$ cat src/rtl/hub75_pkg.sv
// Shared definitions for the HUB75 panel drivers: scan-state encoding, the fixed
// number of cycles spent between bit-planes, and a constant-width helper.
package hub75_pkg;

    typedef enum logic [6:0] {
        S_IDLE    = 7'b000_0001,
        S_SHIFT   = 7'b000_0010,
        S_WAIT    = 7'b000_0100,
        S_BLANK   = 7'b000_1000,
        S_LATCH   = 7'b001_0000,
        S_UNLATCH = 7'b010_0000,
        S_UNBLANK = 7'b100_0000
    } scan_state_e;

    // BLANK, LATCH, UNLATCH and UNBLANK sit between every pair of planes.
    localparam int LATCH_OVERHEAD = 4;

    function automatic int clog2(input int value);
        int result;
        int v;
        result = 0;
        v      = value - 1;
        while (v > 0) begin
            result = result + 1;
            v      = v >> 1;
        end
        return result;
    endfunction

endpackage

$ cat src/rtl/bcm_display_timer.sv
// Down-counter that times how long one BCM plane stays lit. expire_pulse is high
// in the cycle whose closing edge takes the count from 1 to 0.
module bcm_display_timer #(
    parameter int W = 15
) (
    input  logic         clk,
    input  logic         reset_n,
    input  logic         load,
    input  logic [W-1:0] load_val,
    output logic         busy,
    output logic         expire_pulse
);

    logic [W-1:0] count_q, count_d;

    always_comb begin
        count_d = count_q;
        if (load) begin
            count_d = load_val;
        end else if (count_q != '0) begin
            count_d = count_q - W'(1);
        end
    end

    assign busy         = (count_q != '0);
    assign expire_pulse = !load && (count_q == W'(1));

    always_ff @(posedge clk or negedge reset_n) begin
        if (!reset_n) begin
            count_q <= '0;
        end else begin
            count_q <= count_d;
        end
    end

endmodule

$ cat src/rtl/hub75_bcm_scheduler.sv
// HUB75 scan scheduler: walks row x bit-plane, pulls one column pair per handshake,
// and overlaps the shift of the next plane with the display of the current one.
module hub75_bcm_scheduler
    import hub75_pkg::*;
#(
    parameter int WIDTH       = 64,
    parameter int ADDR_BITS   = 5,
    parameter int PLANES      = 8,
    parameter int BRIGHT_BITS = 8
) (
    input  logic                       clk,
    input  logic                       reset_n,
    input  logic                       enable,
    input  logic [BRIGHT_BITS-1:0]     brightness,
    output logic                       px_req,
    output logic [clog2(WIDTH)-1:0]    px_x,
    output logic [ADDR_BITS-1:0]       px_row,
    output logic [clog2(PLANES)-1:0]   px_plane,
    input  logic                       px_ack,
    input  logic [2:0]                 px_rgb0,
    input  logic [2:0]                 px_rgb1,
    output logic [2:0]                 led_rgb0,
    output logic [2:0]                 led_rgb1,
    output logic [ADDR_BITS-1:0]       led_addr,
    output logic                       led_blank,
    output logic                       led_latch,
    output logic                       sclk_ena,
    output logic                       frame_start
);

    localparam int XW = clog2(WIDTH);
    localparam int PW = clog2(PLANES);
    localparam int TW = BRIGHT_BITS + PLANES - 1;

    scan_state_e            state_q, state_d;
    logic [XW-1:0]          x_q, x_d;
    logic [ADDR_BITS-1:0]   row_q, row_d;
    logic [PW-1:0]          plane_q, plane_d;
    logic [BRIGHT_BITS-1:0] bright_q, bright_d;
    logic [2:0]             rgb0_q, rgb0_d;
    logic [2:0]             rgb1_q, rgb1_d;
    logic [ADDR_BITS-1:0]   addr_q, addr_d;
    logic                   blank_q, blank_d;
    logic                   latch_q, latch_d;
    logic                   sclk_q, sclk_d;
    logic                   fs_q, fs_d;

    logic                   tmr_load;
    logic [TW-1:0]          tmr_load_val;
    logic                   tmr_busy;
    logic                   tmr_expire;

    // The plane being latched is the one displayed, so its weight sets the on-time.
    assign tmr_load_val = TW'(bright_q) << plane_q;

    bcm_display_timer #(
        .W (TW)
    ) u_timer (
        .clk          (clk),
        .reset_n      (reset_n),
        .load         (tmr_load),
        .load_val     (tmr_load_val),
        .busy         (tmr_busy),
        .expire_pulse (tmr_expire)
    );

    always_comb begin
        // NOTE: every signal gets a default before the case so no path leaves one
        // unassigned; otherwise synthesis infers a latch to hold the old value.
        state_d  = state_q;
        x_d      = x_q;
        row_d    = row_q;
        plane_d  = plane_q;
        bright_d = bright_q;
        rgb0_d   = rgb0_q;
        rgb1_d   = rgb1_q;
        addr_d   = addr_q;
        blank_d  = blank_q;
        latch_d  = latch_q;
        sclk_d   = 1'b0;
        fs_d     = 1'b0;
        tmr_load = 1'b0;

        if (tmr_expire) begin
            blank_d = 1'b1;
        end

        unique case (state_q)
            S_IDLE: begin
                if (!tmr_busy) begin
                    blank_d = 1'b1;
                end
                if (enable) begin
                    fs_d     = 1'b1;
                    bright_d = brightness;
                    row_d    = '0;
                    plane_d  = '0;
                    x_d      = '0;
                    state_d  = S_SHIFT;
                end
            end
            S_SHIFT: begin
                // Shift clock is only enabled behind a real data beat.
                if (px_ack) begin
                    rgb0_d = px_rgb0;
                    rgb1_d = px_rgb1;
                    sclk_d = 1'b1;
                    if (x_q == XW'(WIDTH - 1)) begin
                        x_d     = '0;
                        state_d = S_WAIT;
                    end else begin
                        x_d = x_q + XW'(1);
                    end
                end
            end
            S_WAIT: begin
                if (!tmr_busy) begin
                    state_d = S_BLANK;
                end
            end
            S_BLANK: begin
                blank_d = 1'b1;
                addr_d  = row_q;
                state_d = S_LATCH;
            end
            S_LATCH: begin
                latch_d = 1'b1;
                state_d = S_UNLATCH;
            end
            S_UNLATCH: begin
                latch_d = 1'b0;
                state_d = S_UNBLANK;
            end
            S_UNBLANK: begin
                if (bright_q != '0) begin
                    blank_d  = 1'b0;
                    tmr_load = 1'b1;
                end
                if (plane_q == PW'(PLANES - 1)) begin
                    plane_d = '0;
                    if (row_q == '1) begin
                        row_d    = '0;
                        fs_d     = 1'b1;
                        bright_d = brightness;
                    end else begin
                        row_d = row_q + ADDR_BITS'(1);
                    end
                end else begin
                    plane_d = plane_q + PW'(1);
                end
                state_d = enable ? S_SHIFT : S_IDLE;
            end
            default: state_d = S_IDLE;
        endcase
    end

    always_ff @(posedge clk or negedge reset_n) begin
        if (!reset_n) begin
            state_q  <= S_IDLE;
            x_q      <= '0;
            row_q    <= '0;
            plane_q  <= '0;
            bright_q <= '0;
            rgb0_q   <= '0;
            rgb1_q   <= '0;
            addr_q   <= '0;
            blank_q  <= 1'b1;
            latch_q  <= 1'b0;
            sclk_q   <= 1'b0;
            fs_q     <= 1'b0;
        end else begin
            // NOTE: non-blocking assignments so every flop samples the values from
            // before this edge, independent of statement order.
            state_q  <= state_d;
            x_q      <= x_d;
            row_q    <= row_d;
            plane_q  <= plane_d;
            bright_q <= bright_d;
            rgb0_q   <= rgb0_d;
            rgb1_q   <= rgb1_d;
            addr_q   <= addr_d;
            blank_q  <= blank_d;
            latch_q  <= latch_d;
            sclk_q   <= sclk_d;
            fs_q     <= fs_d;
        end
    end

    assign px_req      = (state_q == S_SHIFT);
    assign px_x        = x_q;
    assign px_row      = row_q;
    assign px_plane    = plane_q;
    assign led_rgb0    = rgb0_q;
    assign led_rgb1    = rgb1_q;
    assign led_addr    = addr_q;
    assign led_blank   = blank_q;
    assign led_latch   = latch_q;
    assign sclk_ena    = sclk_q;
    assign frame_start = fs_q;

endmodule

$ cat config.mk
export PLATFORM = asap7
export DESIGN_NAME = hub75_bcm_scheduler
export DESIGN_NICKNAME = d
export VERILOG_FILES = /design/src/rtl/hub75_pkg.sv /design/src/rtl/bcm_display_timer.sv /design/src/rtl/hub75_bcm_scheduler.sv
export SDC_FILE = /design/constraint.sdc
export NUM_CORES = 1
export LEC_CHECK = 0
export BUFFER_PORTS_ARGS = -buffer_cell BUFx4_ASAP7_75t_R
export CORE_MARGIN = 0.5
export CORE_UTILIZATION = 32
export CORNER = TC
export DETAILED_ROUTE_END_ITERATION = 8
export PLACE_DENSITY = 0.58
export SETUP_SLACK_MARGIN = 15.0
export SLEW_MARGIN = 10
export SYNTH_ARGS = -nofsm -noshare
export SYNTH_HDL_FRONTEND = slang
export SYNTH_HIERARCHICAL = 1
export SYNTH_MINIMUM_KEEP_SIZE = 0
export SYNTH_SLANG_ARGS = --single-unit
$ cat constraint.sdc
# times in ps, capacitances in fF
create_clock -name clk -period 450 [get_ports clk]
set_input_delay 90 -clock clk [delete_from_list [all_inputs] [get_ports clk]]
set_output_delay 90 -clock clk [all_outputs]
set_load 0.5 [all_outputs]
==> results of run 1 <==
cell type report:
| cell class | count | share of cell area (%) |
|---|---|---|
| inverters | 61 | 4.097 |
| flip-flops and latches | 59 | 34.16 |
| well taps | 96 | 4.275 |
| tie cells | 59 | 3.941 |
| multi-input cells | 271 | 42.69 |
| clock inverters | 3 | 0.3563 |
| clock buffers | 13 | 2.360 |
| repair buffers | 53 | 8.127 |
layer usage:
layer / global-route usage, % / vias up / routed length [um]
M7: 0 / - / 0
M6: 0 / 0 / 0
M5: 2.581 / 0 / 37
M4: 1.594 / 46 / 61
M3: 14.46 / 184 / 570
M2: 16.79 / 2287 / 468
M1: - / 1581 / -
cell families after synthesis:
logic type      Yosys count  share of synthesized area, %
simple gates            165                         29.35
compound gates          104                         20.40
buf+inv                  87                         9.241
flops                    59                         40.27
xor+xnor                  2                        0.5776
other cells               2                        0.1575
report_power, final:
group / total [mW] / internal, mW / switching [mW] / leakage (nW)
sequential: 0.260 / 0.202 / 0.0582 / 9.54
clock: 0.125 / 0.0647 / 0.0599 / 2.18
combinational: 0.375 / 0.212 / 0.163 / 38.0
total: 0.760 / 0.479 / 0.281 / 49.8
cell usage in the layout, fill, tap and decap left out, types with 10 or more instances in the layout:
| cell | netlist | layout |
|---|---|---|
| INVx1 | 60 | 60 |
| NOR2x1 | 14 | 14 |
| AND2x2 | 17 | 17 |
| AND5x1 | 10 | 10 |
| NAND2x1 | 37 | 37 |
| TIEHIx1 | 2 | 59 |
| OR3x1 | 15 | 15 |
| BUFx4 | 0 | 56 |
| OA211x2 | 13 | 13 |
| DFFASRHQNx1 | 59 | 59 |
| AND4x1 | 21 | 21 |
| OA21x2 | 29 | 29 |
| AO21x1 | 27 | 27 |
| AND3x1 | 13 | 13 |
per-stage QoR:
step / instance area, sq um / utilization, % / setup WS (ps) / hold WS, ps / std cells
after global placement: 63.70 / 37.46 / 92.04 / 57.07 / 599
after detailed placement: 63.70 / 37.46 / 85.70 / 57.78 / 599
after CTS: 65.48 / 38.50 / 79.70 / 53.23 / 615
after global routing: 65.48 / 38.50 / 62.15 / 50.53 / 615
final: 65.48 / 38.50 / 77.26 / 48.00 / 615
after floorplan: 58.03 / - / 121.9 / 54.90 / 476
state kept, by name (all words and copies together) (netlist names), 5 cells and up:
signal	flops
px_x	6
u_timer/count_q	15
state_q	7
led_addr	5
bright_q	8
px_row	5
worst max path at each step:
stage                from                 end  slack (ps)  depth (start not counted)
2_1_floorplan  state_q[2]  u_timer/count_q[3]         122                         10
3_3_place_gp   state_q[4]           led_blank          92                          9
3_5_place_dp   state_q[1]           led_blank          86                          9
4_1_cts        state_q[4]           led_blank          80                          9
5_1_grt        state_q[4]           led_blank          62                          9
6_report       state_q[4]           led_blank          77                          9
worst reg2reg max path: stages, from the launching register on:
cell         delay (ps)
DFFASRHQNx1          90
NAND3x1              44
OR4x1                41
AO21x1               27
INVx1                12
INVx1                12
AND5x1               47
AND5x1               44
OR2x2                21
AO21x1               17
==> summary.txt, run 1 <==
CTS
  • # hold bufs at CTS: 0
  • CTS tree: done
  • Clk sink count: 59
  • Clock transition at path regs: 21 ps
  • Clock Path Buffers: 2
  • Clock buffer count from CTS: 9
  • Post-CTS Setup Bufs: 0
  • Post-CTS sizing: 0
  • Later-pin clock latency in the skew report: 63 ps
  • H-tree level count: 3
  • Root buffer cell: BUFx4

Floorplanning
  • Core ar.: 170.1 sq um
  • Die Span Y: 14.17 um
  • Ports: 48
  • Die width: 14.17 um
  • Rows: 48
  • Die area: 200.9 sq um
  • Initial core utilization: 32.66%

Worst setup path
  • R2R depth: 9
  • WP buf/inv: 2
  • CP Max Fanout: 9
  • R2r setup slk: 77 ps
  • CP max stage cell: DFFASRHQNx1
  • Critical path data required time: 495 ps
  • WP data arrival: 418 ps
  • Crit path launch type: flop
  • Reg2reg start: state_q[4]
  • Largest stage delay, worst path: 90 ps
  • CP cell instances: NAND3x1, OR4x1, AO21x1, INVx1, INVx1, AND5x1, AND5x1, OR2x2, AO21x1
  • Critical register-to-register path endpoint: led_blank
  • Delay-heaviest family, CP: simple AND/OR/NAND/NOR gates
  • CP Capture Type: flop
  • Setup CP Type: flop to flop

Logic synthesis
  • Synth area leaders: DFFASRHQNx1 (40%), NAND2x1 (5.8%), OA21x2 (5.3%), INVx1 (4.7%), AO21x1 (4.3%)
  • Most frequent cell after synthesis: INVx1
  • Synth cell types: 41
  • Yosys Warn Count: 33
  • Cells after synthesis: 419
  • Asr flop ratio synth: 100.0%
  • Avg Inst Size Synth: 0.1325 sq um
  • Top-area cell type share of the netlist area: 40.27%
  • Leading area contributor after synthesis: DFFASRHQNx1
  • Yosys reg bits: 59
  • Seq/Total Area, Yosys: 40.27%
  • Most frequent cells after synthesis: INVx1 (60), DFFASRHQNx1 (59), NAND2x1 (37), OA21x2 (29), AO21x1 (27)
  • Most common flop cell mapped by yosys: DFFASRHQNx1
  • Post-Synthesis Cell Area: 55.54 sq um

Cells and area
  • Fill cell count: 890
  • Multi-input gate area: 27.95 sq um
  • Final #Nets: 532
  • Area Overhead vs Synth: 17.91%
  • Antenna diode count: 0
  • Fraction of layout cells with a size suffix above 1: 31.41%
  • Register area: 22.37 sq um

STA
  • # setup viols final: 0
  • TNS Setup: 0 ps
  • Fin. Hold Viols: 0
  • Clock Skew: 4.155 ps
  • Worst slew pin tran: 163.1 ps
  • Fin crit share: 82.83%
  • Peak Freq: 2683 MHz
  • Rel. slew slack: 49.02%
  • Final Slew Violations: 0
  • Unrepaired setup endpoints after global routing: false
  • Min Tclk post-route: 372.7 ps

Power
  • Pwr/cell area: 11,600 nW/um^2
  • Max VDD drop: 1.996 mV
  • Total power: 0.7596 mW
  • Lkg Pwr: 49.76 nW

Hold path
  • Hold Path Class: input port to asynchronous set/reset pin

Drt
  • DRC Markers: 0
  • Routed vias/inst: 6.663
  • Drt first pass iters: 2
  • Total wire length: 1137 um
  • Via count of the routed design: 4,098
  • Initial DRC Count: 143
  • DRT antenna net count: 0
  • WL/cell: 1.849 um

Global routing
  • Total grt overflow: 0
  • All-layer global routing usage: 7.257%
  • Largest net degree at the start of global routing: 60
  • Number of global-route vias before repair: 3,775
  • First-pass GRT wire length: 1826 um

Job
  • Max-cap violations: 0

Place
  • GPL Wtd Cong: 0.5106
  • # port buffers: 47
  • Hpwl dp: 826.2 um

Status
  • Status: finished clean
Power figures use the tool's default switching activity.
==> inputs of run 2 (changes only) <==
- clock period: 450 -> 360 ps (I/O delays scaled with it)
==> summary.txt, run 2 (synthesis gave the netlist of run 1 again) <==
CTS
  • Clock transition at path regs: 21 ps (about the same)
  • Later-pin clock latency in the skew report: 63 ps (about the same)
  • Post-CTS Setup Bufs: 0 (unchanged)
  • H-tree level count: 3 (unchanged)
  • CTS tree: done
  • # hold bufs at CTS: 0 (unchanged)
  • Clk sink count: 59 (unchanged)
  • Post-CTS sizing: 0 (unchanged)
  • Clock buffer count from CTS: 9 (unchanged)
  • Root buffer cell: BUFx4
  • Clock Path Buffers: 2 (unchanged)

Place
  • GPL Wtd Cong: 0.5061 (-0.88%)
  • Hpwl dp: 843.9 um (+2.1%)
  • # port buffers: 47 (unchanged)
  • Post-Place Worst Slack: 37.84 ps (-47.86 ps)
  • DP Area: 64.66 sq um (+1.5%)

Power
  • Clock share of power: 15.2% (-1.2 points)
  • Switching share of total power: 37.87% (+0.91 points)
  • Sequential Power Share: 33.3% (-0.9 points)
  • Lkg Pwr: 51.26 nW (+3.0%)
  • Net switching power: 0.3597 mW (+28%)
  • Total power: 0.9499 mW (+25%)
  • Internal power: 0.5902 mW (+23%)
  • Pwr/cell area: 14,340 nW/um^2 (+24%)
  • Comb power frac: 51.5% (+2.1 points)
  • Max VDD drop: 3.218 mV (+61%)

Cells and area
  • Commonest non-fill, non-tap cell in the layout: INVx1
  • Top Registers: u_timer/count_q: 15 flops, bright_q: 8 flops, state_q: 7 flops
  • Max FFs per register: 15 (unchanged)
  • Antenna diode count: 0 (unchanged)
  • Area Overhead vs Synth: 19.30%
  • Final Cell Area: 66.25 sq um (+1.2%)
  • Fraction of layout cells with a size suffix above 1: 32.83% (+1.4 points)
  • Final #Nets: 543 (+2.1%)
  • Final core utilization: 38.96% (+0.45 points)
  • Highest-count cells in the layout ignoring fill and taps: INVx1 (60), DFFASRHQNx1 (59), TIEHIx1 (59)
  • Top reg by flops: u_timer/count_q
  • Fill cell count: 857 (-3.7%)

STA
  • Fin crit share: 91.84% (+9.0 points)
  • Crit path setup slack, layout: 29.39 ps (-47.87 ps)
  • Min Tclk post-route: 330.6 ps (-42.13 ps)
  • Fin. Hold Viols: 0 (unchanged)
  • TNS Setup: 0 ps (unchanged)
  • Rel. slew slack: 62.39% (+13 points)
  • Unrepaired setup endpoints after global routing: false
  • Final Slew Violations: 0 (unchanged)
  • Peak Freq: 3025 MHz (+13%)
  • # setup viols final: 0 (unchanged)
  • Worst slew pin tran: 120.3 ps (-42.79 ps)
  • Clock Skew: 3.807 ps (-0.3477 ps)

Global routing
  • All-layer global routing usage: 7.520% (+0.26 points)
  • Total grt overflow: 0 (unchanged)
  • Largest net degree at the start of global routing: 42 (-30%)
  • First-pass GRT wire length: 1903 um (+4.2%)
  • Number of global-route vias before repair: 4,015 (+6.4%)

Worst setup path
  • CP Launch Point: state_q[6]
  • Setup CP Type: flop to flop
  • Crit path launch type: flop
  • Reg2reg start: state_q[6]
  • Critical register-to-register path endpoint: u_timer/count_q[5]
  • R2r setup slk: 29 ps (-48 ps)
  • Critical path data required time: 406 ps (-89 ps)
  • WP data arrival: 376 ps (-41 ps)
  • CP Max Fanout: 19 (+10)
  • Setup crit end: u_timer/count_q[5]
  • R2R depth: 7 (-2)
  • CP Capture Type: flop

Drt
  • DRT antenna net count: 0 (unchanged)
  • M4 routed WL: 60 um (-1.6%)
  • Total wire length: 1150 um (+1.1%)
  • WL/cell: 1.837 um (-0.63%)
  • M2 WL: 466 um (-0.43%)
  • Drt first pass iters: 3 (+1)
  • Via count of the routed design: 4,209 (+2.7%)
  • Initial DRC Count: 129 (-9.8%)
  • DRC Markers: 0 (unchanged)
  • WL M3: 580 um (+1.8%)
  • Routed vias/inst: 6.724 (+0.90%)

Floorplanning
  • Initial core utilization: 32.66% (unchanged)
  • Die width: 14.17 um (unchanged)
  • Ports: 48 (unchanged)
  • Die Span Y: 14.17 um (unchanged)
  • Die area: 200.9 sq um (unchanged)
  • Rows: 48 (unchanged)
  • Core ar.: 170.1 sq um (unchanged)

Job
  • Max-cap violations: 0 (unchanged)

Hold path
  • Hold Path Class: input port to asynchronous set/reset pin

Status
  • Status: finished clean
run 2: layout make-up:
| class | instances | area, sq um | share of cell area, % |
|---|---|---|---|
| Sequential cell | 59 | 22.37 | 33.76 |
| Tap cell | 96 | 2.799 | 4.225 |
| Tie cell | 59 | 2.581 | 3.895 |
| Inverter | 61 | 2.683 | 4.049 |
| Clock inverter | 6 | 0.4666 | 0.7042 |
| Timing Repair Buffer | 64 | 6.284 | 9.485 |
| Multi-Input combinational cell | 271 | 27.95 | 42.19 |
| Clock buffer | 10 | 1.123 | 1.695 |
run 2: power groups by stage:
stage               logic, mW  clock network [mW]  registers (mW)
detailed placement      0.490                   0           0.321
CTS                     0.491               0.147           0.316
global placement        0.486                   0           0.320
floorplan               0.410                   0           0.311
global route            0.516               0.154           0.321
finish                  0.489               0.144           0.316
run 2: how the worst min path moves through the flow:
stage                          to  cells after the start  slack [ps]      start
3_5_place_dp            led_latch                      1          57  led_latch
3_3_place_gp            led_latch                      1          58  led_latch
5_1_grt        u_timer/count_q[8]                      1          20    reset_n
4_1_cts        u_timer/count_q[8]                      1          24    reset_n
6_report       u_timer/count_q[8]                      1          21    reset_n
2_1_floorplan           led_blank                      0          45    reset_n
run 2: critical path, stage by stage, from the launching register on:
cell	delay, ps
DFFASRHQNx1	90
OR4x1	51
AO21x1	27
INVx1	12
INVx1	11
BUFx3	33
NAND3x1	41
AND4x2	43
run 2: per-stage QoR:
step	instances	hold slack, ps
final	626	21.31
after floorplan	476	45.33
after global placement	610	57.73
after CTS	626	23.51
after global routing	626	20.11
after detailed placement	610	56.90
run 2: layer usage:
layer  share of wire, %  GRT usage (%)
M2                   41          17.26
M3                   50          14.83
M4                  5.2          1.755
M5                  3.7          2.938
M6                    0              0
M7                    0              0
==> inputs of run 3 (changes only) <==
- ABC_AREA: default -> 1
- SLEW_MARGIN: 10 -> 20
==> summary.txt, run 3 <==
Status
  • Status: finished clean

Logic synthesis
  • Most frequent cell after synthesis: DFFASRHQNx1
  • Cells after synthesis: 436 (+4.1%)
  • Most common flop cell mapped by yosys: DFFASRHQNx1
  • Yosys Warn Count: 33 (unchanged)
  • Avg Inst Size Synth: 0.1357 sq um (+2.4%)
  • Synth cell types: 34 (-17%)
  • Top-area cell type share of the netlist area: 37.79% (-2.5 points)
  • Asr flop ratio synth: 100.0% (unchanged)
  • Yosys reg bits: 59 (unchanged)
  • Seq/Total Area, Yosys: 37.79% (-2.5 points)
  • Most frequent cells after synthesis: DFFASRHQNx1 (59), INVx1 (50), NOR2x1 (48), NAND2x1 (41), AO21x1 (35)
  • Post-Synthesis Cell Area: 59.18 sq um (+6.6%)
  • Synth area leaders: DFFASRHQNx1 (38%), NOR2x1 (7.1%), OAI21x1 (6.5%), NAND2x1 (6.1%), AO21x1 (5.2%)
  • Leading area contributor after synthesis: DFFASRHQNx1

STA
  • Min Tclk post-route: 332.0 ps (+1.387 ps)
  • Fin. Hold Viols: 0 (unchanged)
  • Peak Freq: 3012 MHz (-0.42%)
  • Worst slew pin tran: 163.1 ps (+42.79 ps)
  • Fin crit share: 92.22% (+0.39 points)
  • Clock Skew: 4.171 ps (+0.3636 ps)
  • Crit path setup slack, layout: 28.00 ps (-1.387 ps)
  • # setup viols final: 0 (unchanged)
  • Final Slew Violations: 0 (unchanged)
  • Unrepaired setup endpoints after global routing: false
  • Rel. slew slack: 49.02% (-13 points)
  • TNS Setup: 0 ps (unchanged)

Worst setup path
  • CP Capture Type: output pin
  • Setup CP Type: flop to output pin
  • Crit path launch type: flop
  • Critical register-to-register path endpoint: u_timer/count_q[9]
  • Reg2reg start: state_q[1]
  • Critical path data required time: 288 ps (-118 ps)
  • R2r setup slk: 40 ps (+11 ps)
  • CP Max Fanout: 10 (-9)
  • WP data arrival: 260 ps (-116 ps)
  • R2R depth: 8 (+1)

Power
  • Lkg Pwr: 54.08 nW (+5.5%)
  • Pwr/cell area: 14,320 nW/um^2 (-0.12%)
  • Max VDD drop: 3.168 mV (-1.5%)
  • Total power: 1.017 mW (+7.0%)

Floorplanning
  • Die width: 14.60 um (+3.0%)
  • Ports: 48 (unchanged)
  • Initial core utilization: 32.34% (-0.31 points)
  • Core ar.: 183.0 sq um (+7.6%)
  • Die area: 213.1 sq um (+6.1%)
  • Rows: 50 (+4.2%)
  • Die Span Y: 14.60 um (+3.0%)

CTS
  • Clock buffer count from CTS: 9 (unchanged)
  • Clock Path Buffers: 2 (unchanged)
  • H-tree level count: 3 (unchanged)
  • CTS tree: done
  • # hold bufs at CTS: 0 (unchanged)
  • Root buffer cell: BUFx4
  • Clk sink count: 59 (unchanged)
  • Later-pin clock latency in the skew report: 63 ps (about the same)
  • Clock transition at path regs: 22 ps (about the same)

Drt
  • Initial DRC Count: 58 (-55%)
  • Total wire length: 1065 um (-7.4%)
  • DRC Markers: 0 (unchanged)
  • DRT antenna net count: 0 (unchanged)
  • Via count of the routed design: 3,971 (-5.7%)
  • Drt first pass iters: 4 (+1)
  • Routed vias/inst: 6.053 (-10%)
  • WL/cell: 1.623 um (-12%)

Cells and area
  • Area Overhead vs Synth: 19.98%
  • Final #Nets: 569 (+4.8%)
  • Multi-input gate area: 32.13 sq um (+15%)
  • Fraction of layout cells with a size suffix above 1: 29.14% (-3.7 points)
  • Antenna diode count: 0 (unchanged)
  • Final std cells w/o fill: 656 (+4.8%)
  • Fill cell count: 891 (+4.0%)
  • Highest-count cells in the layout ignoring fill and taps: DFFASRHQNx1 (59), TIEHIx1 (59), BUFx4 (56)
  • Top Registers: u_timer/count_q: 15 flops, bright_q: 8 flops, state_q: 7 flops
  • Top reg by flops: u_timer/count_q
  • Max FFs per register: 15 (unchanged)
  • Register area: 22.37 sq um (unchanged)

Global routing
  • Number of global-route vias before repair: 3,856 (-4.0%)
  • All-layer global routing usage: 6.669% (-0.85 points)
  • First-pass GRT wire length: 1830 um (-3.8%)
  • Largest net degree at the start of global routing: 60 (+43%)
  • Total grt overflow: 0 (unchanged)

Hold path
  • Hold Path Class: input port to asynchronous set/reset pin

Place
  • Placed Cells: 634 (+3.9%)
  • Hpwl dp: 816.2 um (-3.3%)
  • # port buffers: 47 (unchanged)
  • GPL Wtd Cong: 0.5240 (+3.5%)
  • Post-Place Worst Slack: 37.84 ps (-0.0002000 ps)

Job
  • Max-cap violations: 0 (unchanged)
-- run 3: cell types whose count changed after synthesis, moves of 12 or more --
cell,delta
AOI21x1,+16
OAI21x1,+26
OA211x2,-13
NOR2x2,+14
OA21x2,-22
NOR2x1,+34
NAND2x2,+12
AND4x1,-19
-- run 3: what timing repair did --
item                       CTS  global route
setup endpoints to repair    1             1
pin swaps                    1             1
setup buffers                3             3
resized for setup            0             0
gates cloned                 0             0
-- run 3: cell type report --
cell class                      instances  share of cell area (%)
Clock buffer                           14                   2.464
Clock inverter                          2                  0.2464
Inverter                               61                   4.066
Multi-Input combinational cell        298                   45.26
Sequential cell                        59                   31.50
Tap cell                              100                   4.107
Tie cell                               59                   3.634
Timing Repair Buffer                   63                   8.727
-- run 3: how the worst max path moves through the flow --
| stage | from | to | slack, ps | depth (start not counted) |
|---|---|---|---|---|
| after global routing | state_q[0] | px_req | 15 | 5 |
| after floorplan | state_q[3] | u_timer/count_q[13] | 24 | 10 |
| after CTS | state_q[5] | px_req | 19 | 5 |
| after global placement | u_timer/count_q[0] | state_q[2] | 45 | 9 |
| after detailed placement | u_timer/count_q[0] | state_q[2] | 38 | 9 |
| final | state_q[0] | px_req | 28 | 5 |
-- run 3: worst max-delay path, stage by stage, from the launching register on --
cell and delay [ps]:
DFFASRHQNx1 77, NAND2x1 24, NOR2x1 23, NAND2x2 24, INVx4 17, BUFx4 30
-- run 3: logic make-up (layout without fill, tap and decap cells) --
group           count (synthesis)  after routing  share of synthesized area (%)
buf+inv                        77            140                          7.761
xor+xnor                        8              8                          2.168
compound gates                104            104                          18.99
other cells                     2             59                         0.1478
flops                          59             59                          37.79
simple gates                  186            186                          33.14
-- run 3: power by group --
| part | switching [mW] | total (mW) | internal, mW |
|---|---|---|---|
| sequential | 0.0716 | 0.329 | 0.257 |
| combinational | 0.291 | 0.523 | 0.232 |
| clock | 0.0740 | 0.166 | 0.0915 |
| total | 0.436 | 1.02 | 0.581 |
-- run 3: through the flow --
stage               cell area (sq um)  hold WS, ps  utilization (%)
floorplan                       61.67        45.33                -
global placement                68.56        64.40            37.47
detailed placement              68.56        64.47            37.47
CTS                             70.74        36.41            38.66
global route                    71.00        33.23            38.80
finish                          71.00        30.75            38.80
-- run 3: per-layer routing --
metal / vias to the layer above / global-route usage, % / wire length (um)
M1: 1561 / - / -
M2: 2199 / 15.33 / 431
M3: 164 / 13.10 / 539
M4: 45 / 2.172 / 63
M5: 2 / 1.965 / 30
M6: 0 / 0 / 0
M7: - / 0 / 0
